**config.mk**
```make
export PLATFORM = asap7
export DESIGN_NAME = input_port_param
export DESIGN_NICKNAME = d
export VERILOG_FILES = /design/src/rtl/input_port_param_pkg.sv /design/src/rtl/input_port_param_vc_buffer.sv /design/src/rtl/input_port_param.sv
export SDC_FILE = /design/constraint.sdc
export NUM_CORES = 1
export LEC_CHECK = 0
export ABC_AREA = 1
export BUFFER_PORTS_ARGS = -buffer_cell BUFx2_ASAP7_75t_R
export CAP_MARGIN = 20
export CORE_MARGIN = 1
export CORE_UTILIZATION = 55
export CORNER = BC
export CTS_CLUSTER_DIAMETER = 15
export DETAILED_ROUTE_END_ITERATION = 6
export PLACE_DENSITY_LB_ADDON = 0.1
export SLEW_MARGIN = 20
export SYNTH_ARGS = -nofsm -noshare
export SYNTH_HDL_FRONTEND = slang
export SYNTH_SLANG_ARGS = --single-unit
```
**constraint.sdc**
```tcl
# times in ps, capacitances in fF
create_clock -name clk -period 235 [get_ports clk]
set_clock_uncertainty 5 [all_clocks]
set_input_delay 23.5 -clock clk [delete_from_list [all_inputs] [get_ports clk]]
set_output_delay 23.5 -clock clk [all_outputs]
set_load 10 [all_outputs]
```
**src/rtl/input_port_param_pkg.sv**
```systemverilog
// Shared network types and constants for the router input port: flit format,
// port encoding, flow-control mode encodings and per-VC packet tracker states.
package input_port_param_pkg;

  localparam int PORT_NUM         = 5;
  localparam int VC_PER_PORT      = 4;
  localparam int QUEUE_LEN_PER_VC = 4;
  localparam int VC_ID_W          = 3;
  localparam int PAYLOAD_W        = 16;

  localparam int FC_ON_OFF = 0;
  localparam int FC_CREDIT = 1;

  typedef logic [2:0] port_t;

  typedef enum logic [1:0] {
    HEADER = 2'd0,
    BODY   = 2'd1,
    TAIL   = 2'd2,
    HT     = 2'd3
  } flit_type_e;

  typedef struct packed {
    flit_type_e           flit_type;
    logic [VC_ID_W-1:0]   vc_id;
    port_t                next_hop_port;
  } header_t;

  typedef struct packed {
    header_t              header;
    logic [PAYLOAD_W-1:0] payload;
  } flit_t;

  typedef enum logic {
    TRK_IDLE = 1'b0,
    TRK_OPEN = 1'b1
  } trk_state_e;

  function automatic logic [PORT_NUM-1:0] port_onehot(input port_t p);
    return PORT_NUM'(1) << p;
  endfunction

endpackage

```
**src/rtl/input_port_param_vc_buffer.sv**
```systemverilog
// One virtual channel: show-ahead flit FIFO, route queue of next-hop ports,
// occupancy counter, packet-sequence tracker and flow-control generation.
module vc_buffer
  import input_port_param_pkg::*;
#(
  parameter int DEPTH         = QUEUE_LEN_PER_VC,
  parameter int FC_MODE       = FC_ON_OFF,
  parameter int ON_OFF_MARGIN = 1,
  localparam int PTR_W        = $clog2(DEPTH),
  localparam int CNT_W        = $clog2(DEPTH + 1)
) (
  input  logic                clk,
  input  logic                reset,
  input  logic                wr_en,
  input  flit_t               flit_in,
  input  logic                grant,
  input  logic                err_clear,
  output flit_t               flit_out,
  output logic [PORT_NUM-1:0] dest_port,
  output logic                empty,
  output logic [CNT_W-1:0]    occupancy,
  output logic                flow_ctrl,
  output logic                proto_err
);

  flit_t            r_mem   [DEPTH];
  port_t            r_route [DEPTH];
  logic [PTR_W-1:0] r_wr_ptr, r_rd_ptr, r_rt_wr_ptr, r_rt_rd_ptr;
  logic [CNT_W-1:0] r_count, r_rt_count;
  trk_state_e       r_state;
  logic             r_err;
  logic             r_credit;

  flit_type_e w_in_type, w_out_type;
  logic       w_full, w_deq, w_enq, w_overflow, w_is_head, w_seq_err;
  logic       w_rt_pop, w_rt_push, w_onoff;

  assign w_in_type  = flit_in.header.flit_type;
  assign w_out_type = r_mem[r_rd_ptr].header.flit_type;
  assign w_full     = (r_count == CNT_W'(DEPTH));
  assign empty      = (r_count == '0);
  assign w_deq      = grant & ~empty;
  // A full VC still accepts a write when the head leaves in the same cycle.
  assign w_enq      = wr_en & (~w_full | w_deq);
  assign w_overflow = wr_en & w_full & ~w_deq;
  assign w_is_head  = (w_in_type == HEADER) || (w_in_type == HT);
  assign w_seq_err  = w_enq & ((r_state == TRK_IDLE) ?
                               ((w_in_type == BODY) || (w_in_type == TAIL)) : w_is_head);
  assign w_rt_pop   = w_deq & ((w_out_type == TAIL) || (w_out_type == HT)) & (r_rt_count != '0);
  // Illegal sequences can push more routes than tails pop; never overrun the queue.
  assign w_rt_push  = w_enq & w_is_head & ((r_rt_count != CNT_W'(DEPTH)) | w_rt_pop);

  // NOTE: storage arrays are not reset; pointers and counts alone define which entries are valid.
  always_ff @(posedge clk) begin
    if (w_enq)     r_mem[r_wr_ptr]      <= flit_in;
    if (w_rt_push) r_route[r_rt_wr_ptr] <= flit_in.header.next_hop_port;
  end

  always_ff @(posedge clk or negedge reset) begin
    if (!reset) begin
      r_wr_ptr    <= '0;
      r_rd_ptr    <= '0;
      r_count     <= '0;
      r_rt_wr_ptr <= '0;
      r_rt_rd_ptr <= '0;
      r_rt_count  <= '0;
      r_state     <= TRK_IDLE;
      r_err       <= 1'b0;
      r_credit    <= 1'b0;
    end else begin
      if (w_enq)     r_wr_ptr    <= r_wr_ptr + PTR_W'(1);
      if (w_deq)     r_rd_ptr    <= r_rd_ptr + PTR_W'(1);
      if (w_rt_push) r_rt_wr_ptr <= r_rt_wr_ptr + PTR_W'(1);
      if (w_rt_pop)  r_rt_rd_ptr <= r_rt_rd_ptr + PTR_W'(1);
      r_count    <= r_count + CNT_W'(w_enq) - CNT_W'(w_deq);
      r_rt_count <= r_rt_count + CNT_W'(w_rt_push) - CNT_W'(w_rt_pop);

      if (w_enq) begin
        case (w_in_type)
          HEADER:   r_state <= TRK_OPEN;
          HT, TAIL: r_state <= TRK_IDLE;
          default:  r_state <= r_state;
        endcase
      end

      // A new error wins over a same-cycle clear.
      if (w_overflow || w_seq_err) r_err <= 1'b1;
      else if (err_clear)          r_err <= 1'b0;

      r_credit <= w_deq;
    end
  end

  assign w_onoff   = (r_count >= CNT_W'(DEPTH - ON_OFF_MARGIN));
  assign flow_ctrl = (FC_MODE == FC_CREDIT) ? r_credit : w_onoff;
  assign flit_out  = r_mem[r_rd_ptr];
  assign dest_port = (r_rt_count == '0) ? '0 : port_onehot(r_route[r_rt_rd_ptr]);
  assign occupancy = r_count;
  assign proto_err = r_err;

endmodule

```
**src/rtl/input_port_param.sv**
```systemverilog
// Router input port: steers incoming flits to one of VC_NUM virtual-channel
// buffers by header.vc_id and exposes each VC's head flit, route and status.
module input_port_param
  import input_port_param_pkg::*;
#(
  parameter int VC_NUM        = VC_PER_PORT,
  parameter int DEPTH         = QUEUE_LEN_PER_VC,
  parameter int FC_MODE       = FC_ON_OFF,
  parameter int ON_OFF_MARGIN = 1,
  localparam int CNT_W        = $clog2(DEPTH + 1)
) (
  input  logic                             clk,
  input  logic                             reset,
  input  logic                             wr_en_in,
  input  flit_t                            flit_in,
  output logic [VC_NUM-1:0]                flow_ctrl_out,
  output flit_t [VC_NUM-1:0]               ip_flit_out,
  output logic [VC_NUM-1:0][PORT_NUM-1:0]  ip_dest_port,
  input  logic [VC_NUM-1:0]                sa_grant,
  output logic [VC_NUM-1:0]                ip_empty,
  output logic [VC_NUM-1:0][CNT_W-1:0]     vc_occupancy,
  output logic [VC_NUM-1:0]                proto_err,
  input  logic                             err_clear
);

  // A vc_id outside 0..VC_NUM-1 matches no buffer, so the flit is dropped.
  for (genvar i = 0; i < VC_NUM; i++) begin : g_vc
    logic w_sel;
    assign w_sel = wr_en_in && (flit_in.header.vc_id == VC_ID_W'(i));

    vc_buffer #(
      .DEPTH         (DEPTH),
      .FC_MODE       (FC_MODE),
      .ON_OFF_MARGIN (ON_OFF_MARGIN)
    ) u_vc_buffer (
      .clk       (clk),
      .reset     (reset),
      .wr_en     (w_sel),
      .flit_in   (flit_in),
      .grant     (sa_grant[i]),
      .err_clear (err_clear),
      .flit_out  (ip_flit_out[i]),
      .dest_port (ip_dest_port[i]),
      .empty     (ip_empty[i]),
      .occupancy (vc_occupancy[i]),
      .flow_ctrl (flow_ctrl_out[i]),
      .proto_err (proto_err[i])
    );
  end

endmodule

```
==> results of run 1 <==
-- area by class of cell --
cell class,count,share of cell area [%]
timing repair buffer,526,14.70
tie,64,0.7013
multi-input combinational,1656,40.90
tap,182,1.329
clock inverter,9,0.2739
inverter,155,1.914
clock buffer,38,2.542
sequential,496,37.63
-- power by group through the flow --
stage | Combinational (W) | Sequential [W] | Clock (W)
after floorplan | 0.00909 | 0.00679 | 0
after global placement | 0.0104 | 0.00691 | 0
after detailed placement | 0.0105 | 0.00692 | 0
after CTS | 0.0126 | 0.00676 | 0.00241
after global routing | 0.0134 | 0.00682 | 0.00249
final | 0.0129 | 0.00675 | 0.00239
-- metrics by stage --
stage               setup TNS (ps)  hold slack [ps]  util [%]
floorplan                   -135.5            1.597         -
global placement                 0            27.86     58.21
detailed placement               0            26.92     58.21
CTS                          -3659           0.1599     64.76
global route                 -5431            2.020     65.84
finish                       -3642            2.840     65.84
-- flip-flops by register name (all words and copies together), names as in the netlist --
| register | cells |
|---|---|
| g_vc.u_vc_buffer.occupancy | 12 |
| g_vc.u_vc_buffer.proto_err | 4 |
| g_vc.u_vc_buffer.r_mem | 384 |
| g_vc.u_vc_buffer.r_rd_ptr | 8 |
| g_vc.u_vc_buffer.r_route | 48 |
| g_vc.u_vc_buffer.r_rt_count | 12 |
| g_vc.u_vc_buffer.r_rt_rd_ptr | 8 |
| g_vc.u_vc_buffer.r_rt_wr_ptr | 8 |
| g_vc.u_vc_buffer.r_state | 4 |
| g_vc.u_vc_buffer.r_wr_ptr | 8 |
-- how the worst max path moves through the flow --
stage	end	cells past startpoint
6_report	ip_dest_port[10]	7
5_1_grt	ip_dest_port[4]	7
4_1_cts	ip_dest_port[19]	7
2_1_floorplan	g_vc[0].u_vc_buffer.r_rt_count[2]	10
3_5_place_dp	g_vc[0].u_vc_buffer.r_rt_count[2]	9
3_3_place_gp	ip_flit_out[13]	6
-- timing repair --
action	4_1_cts	5_1_grt
cloned	33	10
hold buffers	88	1
resized for setup	523	41
pin swaps	95	80
setup buffers	56	49
setup endpoints to repair	123	180
endpoints found under the hold margin	450	2
-- logic make-up after synthesis --
group,synth area share (%)
XOR/XNOR,3.004
adder cells (fa/ha/maj),0.4854
other,0.01300
AO/OA/AOI/OAI,24.20
flip-flops,44.66
buffers and inverters,7.286
AND/OR/NAND/NOR,20.36
-- critical path: cells and delay by family (launching register included) --
| family | cells | cell delay [ps] |
|---|---|---|
| buffers and inverters | 2 | 37 |
| AOI/OAI and AO/OA | 1 | 28 |
| and+or+nand+nor | 4 | 57 |
| DFF | 1 | 47 |
-- synthesized netlist by cell type (35+ instances only) --
master,n
AO21x1,605
DFFHQNx1,432
NOR2x1,294
NAND2x1,289
OA21x2,141
INVx1,138
BUFx2,118
OAI21x1,78
DFFASRHQNx1,64
XOR2x2,59
NAND3x1,39
BUFx6f,35
-- routing by layer --
layer  share of wire (%)  vias up  track usage (%)
M1                     -     8894                -
M2                    40    12750            29.73
M3                    48     1118            23.71
M4                   9.2      143            2.003
M5                   2.0        0            1.720
M6                     0        0                0
M7                     0        -                0
-- cell usage in the layout, fill, tap and decap left out, types with 10 or more instances in the layout --
cell | netlist | layout
AND2x2 | 19 | 16
BUFx6f | 35 | 193
INVx1 | 138 | 131
AOI21x1 | 10 | 10
NAND2x2 | 10 | 14
NAND2x1 | 289 | 285
OA21x2 | 141 | 141
AO21x2 | 24 | 24
BUFx2 | 118 | 146
XOR2x2 | 59 | 59
BUFx12f | 4 | 19
BUFx4f | 0 | 15
NOR2x2 | 16 | 30
DFFHQNx1 | 432 | 432
OAI21x1 | 78 | 78
NAND3x1 | 39 | 37
BUFx3 | 29 | 160
BUFx16f | 0 | 24
TIEHIx1 | 1 | 64
NOR2x1 | 294 | 282
INVx3 | 11 | 18
DFFASRHQNx1 | 64 | 64
AND3x1 | 26 | 26
AO21x1 | 605 | 605
==> impl_metrics.json, run 1 <==
{
  "p_total_w": 0.02208,
  "cts_tree": "built",
  "vias_per_cell": 7.327,
  "drtAntennaViolNets": 0,
  "rsz0062_at_grt": "yes",
  "grt_overflow": 0,
  "leakage_nw": 252.1,
  "crit_chain": "BUFx3, OR2x2, OA211x2, NOR2x2, NOR2x1, AND2x2, BUFx6f",
  "pwr-share-clk_pct": 10.8,
  "min_from": "flit_in[9]",
  "r2r_slack_ps": -23,
  "synth_area_um2": 336.4,
  "netlist_instances": 2492,
  "num-nets-final": 2965,
  "drive_gt1_share_pct": 31.01,
  "numCtsBuffers": 26,
  "grt_max_degree": 35,
  "hpwlAfterDp_um": 4449,
  "synth_seq_cells": 496,
  "worstHoldPathCells": 4,
  "yosysWarningCount": 1,
  "r2r-start": "g_vc[0].u_vc_buffer.r_rd_ptr[1]",
  "worstPathRequired_ps": 207,
  "setup_viol": 170,
  "clockBufferDepth": 3,
  "cp-start-kind": "flop",
  "grt_pass1_vias": 21150,
  "min_period_over_period_pct": 116.7,
  "register_area_um2": 150.2,
  "outcome": "finished with violations",
  "drc": 0,
  "clock_latency_ps": 76,
  "r2r-end": "g_vc[0].u_vc_buffer.r_rt_count[2]",
  "finalCriticalPeriod_ps": 274.2,
  "placed_area_um2": 353.0,
  "clk_pin_slew_worst_paths_ps": 15,
  "place.gp.congestion": 0.5656,
  "wl_m3_um": 3441,
  "drt-pass1-iter-count": 4,
  "multi_input_area_um2": 163.3,
  "drtIter0Drc": 517,
  "synth.distinct_cells": 36,
  "yosysSeqAreaShare_pct": 44.66,
  "post_drt_wl_per_cell_um": 2.278,
  "synth_ff_type": "DFFHQNx1",
  "num_io_pins": 172,
  "p_sw_share_pct": 40.33,
  "p_seq_share_pct": 30.6,
  "max-slew-margin-rel_pct": 65.20,
  "slew_violations": 0,
  "criticalPathCategory": "flop to output pin",
  "core_area_um2": 606.3,
  "worst_pin_slew_ps": 111.4,
  "num_vias": 22900,
  "hold_path_end": "g_vc[1].u_vc_buffer.r_mem[0][9]",
  "dieArea_um2": 714.5,
  "p_sw_w": 0.008904,
  "power_frac_comb_pct": 58.6,
  "antenna_cells": 0,
  "clock_sinks": 496,
  "row_count": 91,
  "synth_largest_area_cell": "DFFHQNx1",
  "synthArstFlopShare_pct": 12.90,
  "synth.area.top_cells": "DFFHQNx1 (37%), AO21x1 (16%), NOR2x1 (7.6%), NAND2x1 (7.5%), DFFASRHQNx1 (7.2%)",
  "fin_ws_ps": -39.18,
  "start_util_pct": 55.48,
  "nFillCells": 2981,
  "postLayoutCellArea_um2": 399.2,
  "root_buffer": "BUFx8",
  "hold_class": "input port to flop",
  "max_stage_delay_ps": 47,
  "areaGrowthSynthToFinish_pct": 18.66,
  "grt_pass1_wl_um": 10980,
  "vdd_drop_max_mv": 18.61,
  "chipHeight_um": 26.73,
  "powerDensity_nw_per_um2": 55310,
  "die_w_um": 26.73,
  "htreeDepth": 1,
  "p_int_w": 0.01318,
  "grt_use_total_pct": 11.73,
  "synth_top_area_share_pct": 37.45,
  "r2r_cells": 12,
  "crit_start": "g_vc[2].u_vc_buffer.r_rt_rd_ptr[1]",
  "synth.avg_cell_area_um2": 0.1350,
  "layout.cells.non_filler": 3126,
  "max_cap_violations": 0,
  "routed_wl_um": 7122,
  "hold_viol_final": 0,
  "crit_slowest_cell": "DFFASRHQNx1",
  "post-place-cells": 2850,
  "port_buffers": 171,
  "dr_wl_m4_um": 653,
  "place_ws_ps": 3.496,
  "failed_checks": "setup timing",
  "max_clock_freq_mhz": 3647,
  "wl_m2_um": 2881,
  "setup.worst_path.end_class": "output pin",
  "arrival_ps": 246,
  "crit_fanout": 6
}
(Power assumes the default switching activity.)
==> run 2: changes to the inputs <==
--- a/config.mk
+++ b/config.mk
@@ -13,8 +13,9 @@
 export CORNER = BC
 export CTS_CLUSTER_DIAMETER = 15
 export DETAILED_ROUTE_END_ITERATION = 6
-export PLACE_DENSITY_LB_ADDON = 0.1
+export PLACE_DENSITY = 0.78
 export SLEW_MARGIN = 20
 export SYNTH_ARGS = -nofsm -noshare
 export SYNTH_HDL_FRONTEND = slang
 export SYNTH_SLANG_ARGS = --single-unit
+export TNS_END_PERCENT = 10
==> impl_metrics.json, run 2 (same netlist as run 1, synthesis figures left out) <==
{
  "p_sw_share_pct": 40.22,
  "failed_checks": "setup timing",
  "max_stage_delay_ps": 48,
  "drtAntennaViolNets": 0,
  "port_buffers": 171,
  "hold_path_end": "g_vc[0].u_vc_buffer.r_mem[1][7]",
  "register_area_um2": 150.2,
  "power_frac_comb_pct": 57.2,
  "post_drt_wl_per_cell_um": 2.243,
  "min_from": "flit_in[7]",
  "fin_ws_ps": -41.26,
  "vias_per_cell": 7.326,
  "min_period_over_period_pct": 117.6,
  "clock_latency_ps": 75,
  "leakage_nw": 243.3,
  "top_regs": "g_vc.u_vc_buffer.r_mem: 384 flops, g_vc.u_vc_buffer.r_route: 48 flops",
  "r2r-end": "g_vc[2].u_vc_buffer.r_rt_count[2]",
  "setup.worst_path.end_class": "output pin",
  "cp_top_family": "simple AND/OR/NAND/NOR gates",
  "grt_pass1_vias": 21180,
  "num_vias": 22380,
  "numCtsBuffers": 26,
  "setup_viol": 144,
  "chipHeight_um": 26.73,
  "r2r-start": "g_vc[2].u_vc_buffer.r_rd_ptr[1]",
  "drt-pass1-iter-count": 4,
  "p_sw_w": 0.008744,
  "multi_input_area_um2": 162.3,
  "routed_wl_um": 6853,
  "antenna_cells": 0,
  "worstHoldPathCells": 4,
  "crit_slowest_cell": "DFFASRHQNx1",
  "cp-start-kind": "flop",
  "final_common_cell": "AO21x1",
  "pwr-share-clk_pct": 11.6,
  "outcome": "finished with violations",
  "hold_class": "input port to flop",
  "finalCriticalPeriod_ps": 276.3,
  "grt_pass1_wl_um": 10530,
  "worstPathRequired_ps": 207,
  "grt_use_total_pct": 11.09,
  "r2r_slack_ps": -26,
  "p_seq_share_pct": 31.2,
  "drive_gt1_share_pct": 29.10,
  "finalSetupTns_ps": -3414,
  "holdWs_ps": 3.611,
  "die_w_um": 26.73,
  "core_area_um2": 606.3,
  "critPathBufInv": 2,
  "nFillCells": 2911,
  "num-nets-final": 2893,
  "drc": 0,
  "clock_sinks": 496,
  "clockBufferDepth": 3,
  "p_int_w": 0.01300,
  "worst_pin_slew_ps": 94.19,
  "hpwlAfterDp_um": 4494,
  "slew_violations": 0,
  "max_clock_freq_mhz": 3620,
  "cts_tree": "built",
  "crit_chain": "BUFx3, OR2x2, OA211x2, NOR2x2, NOR2x1, AND2x2, BUFx6f",
  "arrival_ps": 248,
  "htreeDepth": 1,
  "dieArea_um2": 714.5,
  "vdd_drop_max_mv": 16.04,
  "criticalPathCategory": "flop to output pin",
  "place.gp.congestion": 0.5599,
  "largest-register": "g_vc.u_vc_buffer.r_mem",
  "grt_max_degree": 48,
  "grt_overflow": 0,
  "r2r_cells": 11,
  "max_cap_violations": 0,
  "root_buffer": "BUFx8",
  "final_cell_mix": "AO21x1 (605), DFFHQNx1 (432), NOR2x1 (289)",
  "max-slew-margin-rel_pct": 70.56,
  "start_util_pct": 55.48,
  "areaGrowthSynthToFinish_pct": 16.04,
  "powerDensity_nw_per_um2": 55700,
  "largest_reg_flops": 384,
  "num_io_pins": 172,
  "row_count": 91,
  "drtIter0Drc": 448,
  "rsz0062_at_grt": "yes",
  "crit_fanout": 6,
  "clk_pin_slew_worst_paths_ps": 16,
  "hold_viol_final": 0
}
-- run 2: cell types whose count changed in the layout (fill, tap and decap cells not counted), sizes merged --
cell / change
NOR2: -2
INV: -1
CKINVDC: -1
BUF: -67
-- run 2: worst max path at each step --
stage	from	slack, ps	cells after the start	end
after floorplan	g_vc[0].u_vc_buffer.r_rd_ptr[1]	-18	10	g_vc[0].u_vc_buffer.r_rt_count[2]
after global placement	g_vc[3].u_vc_buffer.r_rd_ptr[1]	6	9	g_vc[3].u_vc_buffer.r_rt_count[2]
final	g_vc[2].u_vc_buffer.r_rt_rd_ptr[1]	-41	7	ip_dest_port[10]
after CTS	g_vc[2].u_vc_buffer.r_rt_rd_ptr[1]	-42	7	ip_dest_port[10]
after detailed placement	g_vc[3].u_vc_buffer.r_rd_ptr[1]	-0.2	9	g_vc[3].u_vc_buffer.r_rt_count[2]
after global routing	g_vc[1].u_vc_buffer.r_rt_rd_ptr[0]	-52	8	ip_dest_port[9]
-- run 2: cell type report --
class                   count  area share [%]
clock inverters             7          0.1457
tie cells                  64          0.7171
inverters                 155           1.924
clock buffers              41           2.898
well taps                 182           1.360
flip-flops and latches    496           38.49
multi-input cells        1654           41.57
repair buffers            456           12.90
-- run 2: stage by stage --
stage,instance area (µm²),instances,worst slack [ps],total power [W],utilization [%]
final,390.4,3055,-41.26,0.02174,64.38
after global routing,390.4,3055,-52.19,0.02231,64.38
after CTS,384.7,3027,-42.47,0.02131,63.45
after detailed placement,352.3,2845,-0.2426,0.01740,58.10
after global placement,352.3,2845,6.291,0.01727,58.10
after floorplan,339.4,2555,-17.89,0.01587,-
-- run 2: worst reg2reg max path, stage by stage, from the launching register on --
cell         delay [ps]
DFFASRHQNx1          54
INVx2                21
BUFx3                17
BUFx3                13
NOR2x1               12
NOR2x1               16
NOR2x2               15
NAND2x2              12
XOR2x2               27
AND2x2               17
FAx1                 15
XOR2x2               27
-- run 2: per-layer routing --
metal  global-route usage, %  routed length, µm
M5                     1.669                140
M6                         0                  0
M2                     26.40               2578
M4                     1.366                658
M3                     24.17               3476
M7                         0                  0
-- run 2: power by group through the flow --
stage / combinational [W] / clock (W) / sequential, W
after global routing: 0.0128 / 0.00261 / 0.00687
after floorplan: 0.00908 / 0 / 0.00679
after detailed placement: 0.0105 / 0 / 0.00692
after global placement: 0.0104 / 0 / 0.00690
after CTS: 0.0120 / 0.00252 / 0.00679
final: 0.0124 / 0.00251 / 0.00679
-- run 2: repair_timing --
item	CTS	global route
hold buffers	86	5
setup buffers	35	13
cloned	13	10
setup endpoints to repair	123	173
pin swaps	33	72
hold endpoints to repair	457	9
resized for setup	386	97
==> run 3: changes to the inputs <==
--- a/config.mk
+++ b/config.mk
@@ -8,6 +8,7 @@
 export ABC_AREA = 1
 export BUFFER_PORTS_ARGS = -buffer_cell BUFx2_ASAP7_75t_R
 export CAP_MARGIN = 20
+export CORE_ASPECT_RATIO = 0.5
 export CORE_MARGIN = 1
 export CORE_UTILIZATION = 55
 export CORNER = BC
==> impl_metrics.json, run 3 (same netlist as run 1, synthesis figures left out) <==
{
  "slew_violations": 0,
  "powerDensity_nw_per_um2": 55220,
  "hold_viol_final": 4,
  "rsz0062_at_grt": "yes",
  "worst_pin_slew_ps": 98.30,
  "vdd_drop_max_mv": 14.61,
  "final_common_cell": "AO21x1",
  "grt_use_total_pct": 10.91,
  "max_cap_violations": 0,
  "num_vias": 22420,
  "failed_checks": "hold timing, setup timing",
  "leakage_nw": 238.6,
  "clk_pin_slew_worst_paths_ps": 24,
  "largest-register": "g_vc.u_vc_buffer.r_mem",
  "start_util_pct": 55.72,
  "placed_area_um2": 351.5,
  "drc": 0,
  "chipHeight_um": 19.49,
  "grt_pass1_wl_um": 10460,
  "drive_gt1_share_pct": 28.37,
  "setup.worst_path.end_class": "output pin",
  "clock_sinks": 496,
  "critPathMostFrequentCell": "AO21x1",
  "routed_wl_um": 6807,
  "layout.cells.non_filler": 2999,
  "holdWs_ps": -1.324,
  "arrival_ps": 255,
  "port_buffers": 171,
  "final_cell_mix": "AO21x1 (605), DFFHQNx1 (432), NOR2x1 (286)",
  "crit_chain": "BUFx3, BUFx12f, AO21x1, AO21x1, NAND2x1, BUFx6f",
  "largest_reg_flops": 384,
  "vias_per_cell": 7.475,
  "critPathBufInv": 3,
  "core_area_um2": 603.7,
  "cts_tree": "built",
  "grt_max_degree": 49,
  "min_period_over_period_pct": 120.5,
  "drtAntennaViolNets": 0,
  "drtIter0Drc": 480,
  "num_io_pins": 172,
  "finalCriticalPeriod_ps": 283.1,
  "top_regs": "g_vc.u_vc_buffer.r_mem: 384 flops, g_vc.u_vc_buffer.r_route: 48 flops",
  "cp-start-kind": "flop",
  "die_w_um": 36.98,
  "post-place-cells": 2819,
  "place.gp.congestion": 0.5567,
  "max_stage_delay_ps": 47,
  "hold_class": "input port to flop",
  "outcome": "finished with violations",
  "clock_latency_ps": 75,
  "crit_slowest_cell": "DFFASRHQNx1",
  "htreeDepth": 1,
  "post_drt_wl_per_cell_um": 2.270,
  "antenna_cells": 0,
  "crit_fanout": 46,
  "numCtsBuffers": 23,
  "grt_overflow": 0,
  "worstPathRequired_ps": 207,
  "num-nets-final": 2861,
  "dieArea_um2": 720.6,
  "max_clock_freq_mhz": 3532,
  "row_count": 64,
  "hpwlAfterDp_um": 4428,
  "areaGrowthSynthToFinish_pct": 14.46,
  "cp_top_family": "buffers and inverters",
  "grt_pass1_vias": 20690,
  "postLayoutCellArea_um2": 385.1,
  "drt-pass1-iter-count": 4,
  "clockBufferDepth": 3,
  "fin_ws_ps": -48.12,
  "root_buffer": "BUFx8",
  "max-slew-margin-rel_pct": 69.28,
  "criticalPathCategory": "flop to output pin",
  "setup_viol": 161
}
[run 3: cell types whose count changed in the layout (fill, tap and decap cells not counted), sizes merged]
| cell | before | now |
|---|---|---|
| INV | 162 | 163 |
| BUF | 497 | 460 |
| CKINVDC | 0 | 1 |
[run 3: power by group]
| group | internal, W | total, W | switching (W) |
|---|---|---|---|
| registers | 0.00570 | 0.00679 | 0.00109 |
| clock network | 0.00113 | 0.00225 | 0.00112 |
| logic | 0.00578 | 0.0122 | 0.00644 |
[run 3: final timing paths]
kind / startpoint / to / slack [ps] / depth (start not counted)
hold reg to reg: g_vc[3].u_vc_buffer.r_mem[3][20] / g_vc[3].u_vc_buffer.r_mem[3][20] / 29 / 1
setup reg to reg: g_vc[0].u_vc_buffer.r_rd_ptr[1] / g_vc[0].u_vc_buffer.r_rt_count[2] / -20 / 10
hold / removal: flit_in[0] / g_vc[3].u_vc_buffer.r_mem[2][0] / -1 / 4
min in group asynchronous: reset / g_vc[0].u_vc_buffer.r_state / 9 / 6
setup / recovery: g_vc[3].u_vc_buffer.r_rd_ptr[1] / ip_flit_out[77] / -48 / 6
max in group asynchronous: reset / g_vc[0].u_vc_buffer.r_wr_ptr[0] / 187 / 6
[run 3: stage by stage]
step	hold WS (ps)	util, %	setup slack, ps	setup TNS (ps)	power [W]
2_1_floorplan	1.597	-	-17.89	-336.4	0.01587
3_3_place_gp	28.33	58.22	4.852	0	0.01731
3_5_place_dp	28.30	58.22	2.184	0	0.01738
4_1_cts	0.003858	62.89	-47.95	-3859	0.02082
5_1_grt	0.2575	63.78	-54.25	-5287	0.02181
6_report	-1.324	63.78	-48.12	-4070	0.02126
[run 3: what timing repair did]
item	4_1_cts	5_1_grt
endpoints found under the hold margin	422	1
setup endpoints to repair	125	158
hold buffers	89	1
setup buffers	16	15
resized for setup	363	102
pin swaps	69	39
gates cloned	4	14
[run 3: area by class of cell]
class / count / area (µm²)
Clock inverter: 9 / 1.035
Sequential cell: 496 / 150.2
Multi-Input combinational cell: 1654 / 162.3
Clock buffer: 33 / 9.171
Timing Repair Buffer: 427 / 47.36
Tie cell: 64 / 2.799
Inverter: 155 / 7.436
Fill cell: 2821 / 218.7
Tap cell: 161 / 4.695
[run 3: metal layers]
layer / vias to the layer above / wire (µm) / track usage, %
M7: - / 0 / 0
M3: 1254 / 3358 / 23.01
M1: 8685 / - / -
M5: 2 / 188 / 1.649
M4: 207 / 741 / 1.902
M6: 0 / 3 / 0
M2: 12270 / 2515 / 26.31
[run 3: worst register-to-register path, delay by kind of cell, from the launching register on]
kind | cells | stage delay (ps)
adders and majority gates | 1 | 18
and+or+nand+nor | 5 | 62
DFF | 1 | 56
xor gates and xnor gates | 2 | 57
buffers and inverters | 2 | 44
